$ cat config.mk
export PLATFORM = asap7
export DESIGN_NAME = mycpu_io_port
export DESIGN_NICKNAME = d
export VERILOG_FILES = /design/src/rtl/mycpu_io_port.sv
export SDC_FILE = /design/constraint.sdc
export NUM_CORES = 1
export LEC_CHECK = 0
export BUFFER_PORTS_ARGS = -buffer_cell BUFx2_ASAP7_75t_R
export CORE_MARGIN = 0.75
export CORE_UTILIZATION = 45
export CORNER = TC
export CTS_CLUSTER_DIAMETER = 50
export DETAILED_ROUTE_END_ITERATION = 7
export MAX_ROUTING_LAYER = M5
export PLACE_DENSITY = 0.76
export SETUP_SLACK_MARGIN = 5.0
export SYNTH_ARGS = -nofsm -noshare
export SYNTH_HDL_FRONTEND = slang
export SYNTH_SLANG_ARGS = --single-unit
$ cat constraint.sdc
# times in ps, capacitances in fF
create_clock -name clk -period 941 [get_ports clk]
set_clock_uncertainty 20 [all_clocks]
set_input_delay 188.2 -clock clk [delete_from_list [all_inputs] [get_ports clk]]
set_output_delay 188.2 -clock clk [all_outputs]
set_load 3 [all_outputs]
$ cat src/rtl/mycpu_io_port.sv
// I/O responder for the mycpu core: IOR drains an input byte FIFO, IOW fills an
// output byte FIFO, and the CPU is held off through io_req/io_ack while a FIFO cannot serve.
module mycpu_io_port #(
   parameter int N     = 8,
   parameter int DEPTH = 4
) (
   input  logic                         clk,
   input  logic                         rst_n,
   input  logic                         io_req,
   input  logic                         io_we,
   input  logic [N-1:0]                 io_wdata,
   output logic [N-1:0]                 io_rdata,
   output logic                         io_ack,
   input  logic                         in_valid,
   input  logic [N-1:0]                 in_data,
   output logic                         in_ready,
   output logic                         out_valid,
   output logic [N-1:0]                 out_data,
   input  logic                         out_ready,
   output logic [$clog2(DEPTH+1)-1:0]   in_level,
   output logic [$clog2(DEPTH+1)-1:0]   out_level
);
   localparam int AW = $clog2(DEPTH);
   localparam int LW = $clog2(DEPTH + 1);
   localparam logic [LW-1:0] LVL_FULL = LW'(DEPTH);

   typedef enum logic [1:0] {IDLE, RD_WAIT, WR_WAIT, ACK} state_t;

   state_t          state_q;
   logic            io_ack_q;
   logic [N-1:0]    io_rdata_q;

   logic [N-1:0]    in_mem  [DEPTH];
   logic [N-1:0]    out_mem [DEPTH];
   logic [AW-1:0]   in_wp_q, in_rp_q, out_wp_q, out_rp_q;
   logic [LW-1:0]   in_lvl_q, out_lvl_q;
   logic [LW-1:0]   in_lvl_d, out_lvl_d;

   logic in_full, in_empty, out_full, out_empty;
   logic in_push, in_pop, out_push, out_pop;
   logic ior_go, iow_go;

   // Serviceability is decided purely from registered levels, never from same-cycle traffic.
   assign in_full   = (in_lvl_q == LVL_FULL);
   assign in_empty  = (in_lvl_q == '0);
   assign out_full  = (out_lvl_q == LVL_FULL);
   assign out_empty = (out_lvl_q == '0);

   assign ior_go = io_req && !in_empty &&
                   (((state_q == IDLE) && !io_we) || (state_q == RD_WAIT));
   assign iow_go = io_req && !out_full &&
                   (((state_q == IDLE) && io_we) || (state_q == WR_WAIT));

   assign in_push  = in_valid && !in_full;
   assign in_pop   = ior_go;
   assign out_push = iow_go;
   assign out_pop  = !out_empty && out_ready;

   assign in_lvl_d  = in_lvl_q  + LW'(in_push)  - LW'(in_pop);
   assign out_lvl_d = out_lvl_q + LW'(out_push) - LW'(out_pop);

   assign in_ready  = !in_full;
   assign out_valid = !out_empty;
   assign out_data  = out_empty ? '0 : out_mem[out_rp_q];
   assign in_level  = in_lvl_q;
   assign out_level = out_lvl_q;
   assign io_ack    = io_ack_q;
   assign io_rdata  = io_rdata_q;

   always_ff @(posedge clk) begin
      if (in_push)  in_mem[in_wp_q]   <= in_data;
      if (out_push) out_mem[out_wp_q] <= io_wdata;
   end

   always_ff @(posedge clk or negedge rst_n) begin
      if (!rst_n) begin
         in_wp_q   <= '0;
         in_rp_q   <= '0;
         out_wp_q  <= '0;
         out_rp_q  <= '0;
         in_lvl_q  <= '0;
         out_lvl_q <= '0;
      end else begin
         if (in_push)  in_wp_q  <= in_wp_q  + AW'(1);
         if (in_pop)   in_rp_q  <= in_rp_q  + AW'(1);
         if (out_push) out_wp_q <= out_wp_q + AW'(1);
         if (out_pop)  out_rp_q <= out_rp_q + AW'(1);
         in_lvl_q  <= in_lvl_d;
         out_lvl_q <= out_lvl_d;
      end
   end

   // The ack pulse is registered: it rises exactly when a transfer moves the FSM into ACK.
   always_ff @(posedge clk or negedge rst_n) begin
      if (!rst_n) begin
         state_q    <= IDLE;
         io_ack_q   <= 1'b0;
         io_rdata_q <= '0;
      end else begin
         io_ack_q <= ior_go || iow_go;
         if (ior_go) io_rdata_q <= in_mem[in_rp_q];
         case (state_q)
            IDLE: begin
               if (io_req) begin
                  if (io_we) state_q <= out_full ? WR_WAIT : ACK;
                  else       state_q <= in_empty ? RD_WAIT : ACK;
               end
            end
            RD_WAIT: begin
               if (!io_req)       state_q <= IDLE;
               else if (ior_go)   state_q <= ACK;
            end
            WR_WAIT: begin
               if (!io_req)       state_q <= IDLE;
               else if (iow_go)   state_q <= ACK;
            end
            default: state_q <= IDLE;
         endcase
      end
   end
endmodule

==> impl_metrics.csv, run 1 <==
group,metric,value,unit
status,status,"completed",
yosys,netlist_instances,489,
pwr,power_density,8920,nW/um2
sta,min_period_over_period,0.603,
global_routing,grtUsagem4,0.0245,
critical_path,cp.required,733,ps
yosys,synth.top_cell.area_share,0.295,
cts,cts_sinks,89,
die,die_y,13.4,um
die,num_io_pins,47,
place,port_buffers,46,
cells_and_area,utilization,0.512,
sta,drv_slew,0,
yosys,ys_types,30,
cts,cts_buffers,9,
critical_path,timing.critical_path.buf_inv,1,
critical_path,slowest_delay,173,ps
yosys,synth_fa_ha_area_frac,0.00646,
die,core_area,137,um2
drt,vias_per_cell,6.52,
yosys,ys_seq_area_frac,0.445,
cts,cts_buffer_depth,2,
global_routing,grt_pass1_vias,3975,
cells_and_area,nNetsFinal,572,
cells_and_area,nFillCells,707,
yosys,postSynthAreaPerCell,0.129,um2
yosys,yosys.area_share.xor_xnor,0.0279,
global_routing,overflow,0,
die,initial_core_util,0.460,
place,place_ws,450,ps
cells_and_area,area_growth,11.2,%
critical_path,cpMaxStageDelayCell,"DFFASRHQNx1",
drt,wirelength,1080,um
cells_and_area,regArea,28.1,um2
drt,wl_per_cell,1.70,um
cts,path_clk_slew,29,ps
sta,rsz0062_at_grt,"false",
global_routing,globalRoutem2Util,0.177,
sta,finalHoldViolations,0,
global_routing,grt.total_usage,0.102,
cts,clock_latency,66,ps
sta,finalCriticalPeriod,567,ps
cts,cts_setup_buffers,0,
sta,worst_pin_slew,270,ps
die,fp.dieW,13.4,um
cells_and_area,multi_input_area,29.2,um2
sta,worst_slack,374,ps
yosys,synth_compound_area_frac,0.221,
yosys,ys_ff_latch,89,
die,rows,43,
cts,cts_tree,"done",
cells_and_area,drive_above_1_share,0.302,
run,cap_violations,0,
critical_path,worstPathCellList,"NAND2x1 -> OA211x2 -> OA21x2 -> BUFx2",
yosys,ys_warn_count,1,
sta,slew_headroom,0.155,
place,dp_hpwl,789,um
critical_path,worstPathArrival,359,ps
sta,finalSetupTns,0,ps
drt,vias,4169,
global_routing,grt.m3_usage,0.159,
drt,drc_errors,0,
yosys,synth_comb_area_leader,"compound AO/OA/AOI/OAI gates",
yosys,synthesis.area,63.2,um2
sta,finalSetupViolations,0,
drt,drt_iter0_drc,139,
pwr,cellLeakagePower,51.7,nW
yosys,yosys-top-cells-area,"DFFHQNx1 30%, DFFASRHQNx1 15%, AO21x1 8.3%",
hold_path,min_path_type,"reg -> reg",
critical_path,path_class,"reg -> out",
global_routing,grt_max_degree,41,
cts,cts_hold_buffers,0,
drt,postRouteAntennaNets,0,
critical_path,path_delay_family,"flip-flops",
global_routing,grt_pass1_wl,1820,um
critical_path,critPathLaunchType,"flip-flop",
place,routabilityCongestion,0.586,
yosys,synth-simple-area-share,0.206,
die,dieArea,178,um2
cts,htree_levels,3,
cts,cts_resized,0,
critical_path,endpoint_kind,"primary output",
pwr,vdd_ir_drop_max,0.00226,V
global_routing,gr-max-usage-layer,"M2",
drt,firstDrtPassIters,3,
cells_and_area,antenna_cells,0,
sta,timing.fmax,1760,MHz
yosys,synth_top_area_cell,"DFFHQNx1",
cts,cts_root_buf,"BUFx4",
pwr,power,0.000627,W
critical_path,cp_max_fo,33,
==> final cells by class <==
type,count,share of cell area
clock buffers,13,0.0249
clock inverters,3,0.00747
inverters,83,0.0521
multi-input cells,293,0.415
flip-flops and latches,89,0.400
well taps,86,0.0357
tie cells,25,0.0156
repair buffers,47,0.0490
==> layout by cell type, fill, tap and decap left out, types with 2 or more instances in the layout <==
master and count:
NAND2x2 5, AO21x2 7, DFFHQNx1 64, BUFx4 9
INVx5 2, NOR2x1 21, BUFx2 47, OR3x1 11
AND3x1 47, OA211x2 37, INVx1 82, XNOR2x2 11
AO21x1 60, TIEHIx1 25, AND4x1 2, NAND2x1 43
FAx1 2, AO211x2 2, OR2x2 4, AND2x2 9
DFFASRHQNx1 25, OA21x2 26
==> cells by family (layout without fill, tap and decap cells) <==
family	Yosys count	in the layout
AND/OR/NAND/NOR	144	144
AO/OA/AOI/OAI	136	136
buffers and inverters	106	146
flip-flops	89	89
XOR/XNOR	11	11
adder cells (fa/ha/maj)	2	2
other	1	25
==> layer usage <==
metal | part of all wire | wire length (um)
M7 | 0 | 0
M6 | 0 | 0
M5 | 0.024 | 26
M4 | 0.073 | 79
M3 | 0.50 | 539
M2 | 0.40 | 438
==> metrics by stage <==
| stage | instance area, um2 | hold WS [ps] | instances |
|---|---|---|---|
| finish | 70.3 | 44.8 | 639 |
| global route | 70.3 | 46.9 | 639 |
| CTS | 70.3 | 45.1 | 639 |
| detailed placement | 68.0 | 45.2 | 623 |
| global placement | 68.0 | 45.0 | 623 |
| floorplan | 64.3 | 43.3 | 513 |
==> cell usage after synthesis <==
cell type,n
AND2x2,9
AND2x4,1
AND3x1,47
AND3x2,1
AND4x1,2
AO211x2,2
AO21x1,60
AO21x2,7
AO221x1,1
AO22x1,1
AOI21x1,1
AOI221x1,1
BUFx2,11
BUFx3,5
BUFx4f,2
BUFx6f,5
DFFASRHQNx1,25
DFFHQNx1,64
FAx1,2
INVx1,82
INVx3,1
NAND2x1,43
NAND2x2,5
NOR2x1,21
OA211x2,37
OA21x2,26
OR2x2,4
OR3x1,11
TIEHIx1,1
XNOR2x2,11
==> registers in the layout (all words and copies together), names as in the netlist <==
signal and flops:
io_ack 1, in_level 3, io_rdata 8, in_wp_q 2, out_rp_q 2, out_level 3, in_mem 32, in_rp_q 2
state_q 2, out_wp_q 2, out_mem 32
==> power by group <==
part / leakage, nW / switching, W / internal, W
sequential: 19.2 / 0.0000555 / 0.000210
combinational: 29.8 / 0.000131 / 0.000152
clock: 2.70 / 0.0000399 / 0.0000373
total: 51.7 / 0.000226 / 0.000400
==> worst reg2reg max path: cells and delay by family, from the launching register on <==
kind | cells | stage delay (ps)
AO/OA/AOI/OAI | 1 | 41
XOR/XNOR | 2 | 71
flip-flops | 1 | 89
adder cells (fa/ha/maj) | 1 | 28
AND/OR/NAND/NOR | 2 | 99
==> final timing paths <==
kind	from	end	slack (ps)	depth (start not counted)
worst max register to register	in_level[1]	in_level[2]	577	6
min in group asynchronous	rst_n	io_rdata[2]	114	1
worst min register to register	in_mem[2][2]	in_mem[2][2]	45	2
worst max-delay path	out_rp_q[0]	out_data[1]	374	4
worst min-delay path	in_mem[2][2]	in_mem[2][2]	45	2
max in group asynchronous	rst_n	out_wp_q[0]	755	1
Power figures use the tool's default switching activity.
==> inputs of run 2 (changes only) <==
PLACE_DENSITY = 0.79   (was 0.76)
clock period = 466 ps   (was 941 ps; I/O delays follow)
==> run 2 against run 1 <==
Against the previous run: design area rose by 0.39%; combinational power rose by 110%; sequential cell count did not move; die area did not move; critical path depth did not move; core utilization rose by 0.20 points; final cell count rose by 0.31%; worst hold slack got worse by 27 ps; clock power rose by 130%.
==> impl_metrics.csv, run 2 (same netlist as run 1, synthesis figures left out) <==
group,metric,value,unit
status,status,"completed",
die,fp.dieW,13.4,um
critical_path,cp-startpoint,"out_rp_q[1]",
cts,cts_buffer_depth,2,
global_routing,grt_max_degree,40,
drt,vias,4163,
cts,clock_latency,67,ps
drt,drt_iter0_drc,161,
critical_path,endpoint_kind,"primary output",
pwr,power_density,18200,nW/um2
drt,wirelength,1090,um
sta,slew_headroom,0.489,
critical_path,crit_end,"out_data[3]",
place,dp_hpwl,786,um
cells_and_area,final_common_cell,"INVx1",
cts,cts_resized,0,
sta,drv_slew,0,
pwr,p_comb_frac,0.465,
die,die_y,13.4,um
die,core_area,137,um2
pwr,sw_frac_of_total,0.358,
die,num_io_pins,47,
global_routing,grt_pass1_wl,1830,um
cts,cts_setup_buffers,0,
drt,drc_errors,0,
drt,wl_per_cell,1.70,um
die,dieArea,178,um2
cells_and_area,nFillCells,678,
cells_and_area,final_cell_mix,"82 x INVx1, 64 x DFFHQNx1, 60 x AO21x1",
sta,worst_pin_slew,163,ps
sta,timing.fmax,2460,MHz
die,initial_core_util,0.460,
critical_path,reg2reg_depth,6,
critical_path,cpMaxStageDelayCell,"DFFASRHQNx1",
sta,rsz0062_at_grt,"false",
cts,cts_root_buf,"BUFx4",
critical_path,timing.critical_path.buf_inv,2,
global_routing,overflow,0,
pwr,p_sw,0.000460,W
sta,worst_hold_slack,17.6,ps
critical_path,cp_num_cells,4,
pwr,p_seq_frac,0.400,
sta,finalSetupViolations,0,
sta,finalSetupTns,0,ps
global_routing,grt.total_usage,0.104,
critical_path,worstPathCellList,"INVx1 -> OA211x2 -> OA21x2 -> BUFx2",
global_routing,grt_pass1_vias,3990,
drt,postRouteAntennaNets,0,
cts,cts_hold_buffers,0,
critical_path,worstPathArrival,293,ps
drt,firstDrtPassIters,4,
critical_path,ff2ff_setup_slack,105,ps
critical_path,path_delay_family,"flip-flops",
cts,cts_buffers,9,
cts,htree_levels,3,
pwr,internal-power,0.000824,W
run,cap_violations,0,
critical_path,cp.required,353,ps
sta,finalHoldViolations,0,
place,port_buffers,46,
critical_path,slowest_delay,89,ps
cells_and_area,nNetsFinal,574,
die,rows,43,
critical_path,path_class,"reg -> out",
pwr,p_clk_frac,0.136,
place,routabilityCongestion,0.614,
cells_and_area,utilization,0.514,
cells_and_area,area_growth,11.6,%
critical_path,r2r_start,"in_level[1]",
cts,path_clk_slew,27,ps
hold_path,min_path_type,"in -> async",
sta,finalCriticalPeriod,406,ps
cells_and_area,antenna_cells,0,
critical_path,r2r-end,"in_level[2]",
sta,min_period_over_period,0.871,
drt,vias_per_cell,6.49,
critical_path,critPathLaunchType,"flip-flop",
pwr,cellLeakagePower,52.5,nW
cells_and_area,drive_above_1_share,0.305,
pwr,vdd_ir_drop_max,0.00424,V
cts,cts_sinks,89,
critical_path,cp_max_fo,10,
cts,cts_tree,"done",
[run 2: cell types whose count changed in the layout (fill, tap and decap cells not counted), sizes merged]
cell,previous run,this run
CKINVDC,1,0
BUF,60,62
INV,85,86
[run 2: per-stage QoR]
| step | cell area, um2 | std cells | setup WS [ps] | power [W] |
|---|---|---|---|---|
| 2_1_floorplan | 64.3 | 513 | 133 | 0.00104 |
| 3_3_place_gp | 68.2 | 625 | 95.2 | 0.00111 |
| 3_5_place_dp | 68.2 | 625 | 91.7 | 0.00112 |
| 4_1_cts | 70.6 | 641 | 56.0 | 0.00129 |
| 5_1_grt | 70.6 | 641 | 42.1 | 0.00133 |
| 6_report | 70.6 | 641 | 60.0 | 0.00128 |
[run 2: layer usage]
layer / wire length [um] / track usage / share of wire
M2: 432 / 0.183 / 0.40
M4: 94 / 0.0247 / 0.086
M7: 0 / - / 0
M5: 34 / 0.0252 / 0.031
M6: 0 / - / 0
M3: 529 / 0.157 / 0.48
[run 2: worst min-delay path by stage]
stage / slack [ps] / cells after the start / to
floorplan: 43 / 2 / out_mem[1][7]
global placement: 45 / 2 / in_mem[2][4]
detailed placement: 45 / 2 / out_mem[1][7]
CTS: 20 / 1 / io_rdata[3]
global route: 19 / 1 / state_q[1]
finish: 18 / 1 / state_q[1]
[run 2: power by group through the flow]
stage	clock, W	sequential [W]	combinational, W
5_1_grt	0.000182	0.000522	0.000629
4_1_cts	0.000175	0.000514	0.000599
6_report	0.000174	0.000513	0.000597
3_5_place_dp	0	0.000525	0.000597
3_3_place_gp	0	0.000522	0.000588
2_1_floorplan	0	0.000502	0.000537
[run 2: final cells by class]
cell class,instances,area [um2],share of cell area
clock inverters,3,0.306,0.00434
well taps,86,2.51,0.0355
tie cells,25,1.09,0.0155
flip-flops and latches,89,28.1,0.399
clock buffers,13,2.07,0.0293
repair buffers,49,3.62,0.0513
multi-input cells,293,29.2,0.413
inverters,83,3.66,0.0519
==> inputs of run 3 (changes only) <==
REMOVE_ABC_BUFFERS = 1   (was unset)
==> run 3 against run 2 <==
Against the previous run: sequential cell count is the same; critical endpoint is now out_data[4]; global-route usage is essentially flat; count of clock-buffer cells in the layout is the same.
==> impl_metrics.csv, run 3 (same netlist as run 1, synthesis figures left out) <==
group,metric,value,unit
status,status,"completed",
cts,cts_buffer_depth,2,
sta,finalHoldViolations,0,
drt,postRouteAntennaNets,0,
place,dp_hpwl,783,um
cells_and_area,regArea,28.1,um2
pwr,internal-power,0.000811,W
pwr,cellLeakagePower,52.0,nW
critical_path,r2r_start,"in_level[2]",
sta,worst_slack,49.6,ps
global_routing,grt.total_usage,0.104,
die,num_io_pins,47,
critical_path,cp.required,353,ps
place,routabilityCongestion,0.573,
critical_path,critPathLaunchType,"flip-flop",
critical_path,cp_max_fo,10,
critical_path,endpoint_kind,"primary output",
cts,cts_setup_buffers,0,
drt,firstDrtPassIters,3,
critical_path,path_class,"reg -> out",
cts,cts_sinks,89,
die,dieArea,178,um2
global_routing,grt_max_degree,40,
sta,finalSetupViolations,0,
cts,path_clk_slew,28,ps
pwr,sw_frac_of_total,0.362,
global_routing,grt_pass1_wl,1800,um
cts,htree_levels,3,
cells_and_area,area_growth,11.4,%
place,place_ws,91.6,ps
cells_and_area,multi_input_area,29.2,um2
drt,vias,4175,
cts,cts_resized,0,
hold_path,min_path_type,"in -> async",
critical_path,ff2ff_setup_slack,107,ps
cells_and_area,nFillCells,701,
cells_and_area,finalNonFillerCells,640,
cts,cts_root_buf,"BUFx4",
die,fp.dieW,13.4,um
drt,wirelength,1120,um
global_routing,overflow,0,
drt,wl_per_cell,1.75,um
pwr,p_seq_frac,0.411,
cells_and_area,antenna_cells,0,
cells_and_area,drive_above_1_share,0.303,
run,cap_violations,0,
drt,vias_per_cell,6.52,
critical_path,reg2reg_depth,6,
pwr,vdd_ir_drop_max,0.00453,V
sta,worst_pin_slew,179,ps
critical_path,worstPathArrival,303,ps
sta,rsz0062_at_grt,"false",
cts,cts_tree,"done",
cells_and_area,final_cell_mix,"82 x INVx1, 64 x DFFHQNx1, 60 x AO21x1",
pwr,power,0.00127,W
sta,min_period_over_period,0.894,
cts,clock_latency,65,ps
drt,drt_iter0_drc,91,
place,port_buffers,46,
pwr,p_comb_frac,0.462,
cells_and_area,nNetsFinal,573,
sta,finalSetupTns,0,ps
cells_and_area,final_common_cell,"INVx1",
die,die_y,13.4,um
die,initial_core_util,0.460,
pwr,p_clk_frac,0.127,
global_routing,grt_pass1_vias,3866,
die,core_area,137,um2
drt,drc_errors,0,
critical_path,r2r-end,"in_level[2]",
die,rows,43,
sta,finalCriticalPeriod,416,ps
cts,cts_hold_buffers,0,
place,dpl.cell_count,624,
sta,timing.fmax,2400,MHz
sta,slew_headroom,0.441,
pwr,p_sw,0.000461,W
sta,drv_slew,0,
cts,cts_buffers,9,
pwr,power_density,18100,nW/um2
## run 3: final cells by class
| cell class | instances | share of cell area |
|---|---|---|
| clock buffer | 13 | 0.0261 |
| clock inverter | 3 | 0.00724 |
| inverter | 83 | 0.0520 |
| multi-input combinational | 293 | 0.414 |
| sequential | 89 | 0.400 |
| tap | 86 | 0.0356 |
| tie | 25 | 0.0155 |
| timing repair buffer | 48 | 0.0501 |
## run 3: layer usage
| layer | wire length [um] | track usage | share of wire |
|---|---|---|---|
| M2 | 437 | 0.179 | 0.39 |
| M3 | 560 | 0.160 | 0.50 |
| M6 | 0 | - | 0 |
| M7 | 0 | - | 0 |
| M5 | 35 | 0.0307 | 0.031 |
| M4 | 86 | 0.0187 | 0.077 |
## run 3: power by group through the flow
stage | clock network, W | registers, W | logic (W)
6_report | 0.000161 | 0.000523 | 0.000588
5_1_grt | 0.000171 | 0.000531 | 0.000619
4_1_cts | 0.000164 | 0.000524 | 0.000592
3_5_place_dp | 0 | 0.000534 | 0.000588
3_3_place_gp | 0 | 0.000532 | 0.000581
2_1_floorplan | 0 | 0.000533 | 0.000478
## run 3: worst max-delay path by stage
stage / from / endpoint / slack (ps) / cells after the start
finish: out_rp_q[1] / out_data[4] / 50 / 4
global route: out_rp_q[1] / out_data[4] / 37 / 4
global placement: io_we / in_level[2] / 95 / 7
CTS: out_rp_q[1] / out_data[4] / 47 / 4
detailed placement: io_we / in_level[2] / 92 / 7
floorplan: io_req / out_level[2] / -17 / 6
## run 3: critical path: stages, from the launching register on
cell,delay [ps]
DFFASRHQNx1,92
INVx1,43
OA211x2,52
OA21x2,25
BUFx2,24
## run 3: stage by stage
stage	util	instance area [um2]	hold slack, ps
final	0.513	70.4	19.4
after CTS	0.513	70.4	17.8
after detailed placement	0.496	68.1	44.6
after global placement	0.496	68.1	44.7
after global routing	0.513	70.4	16.4
after floorplan	-	62.1	43.3
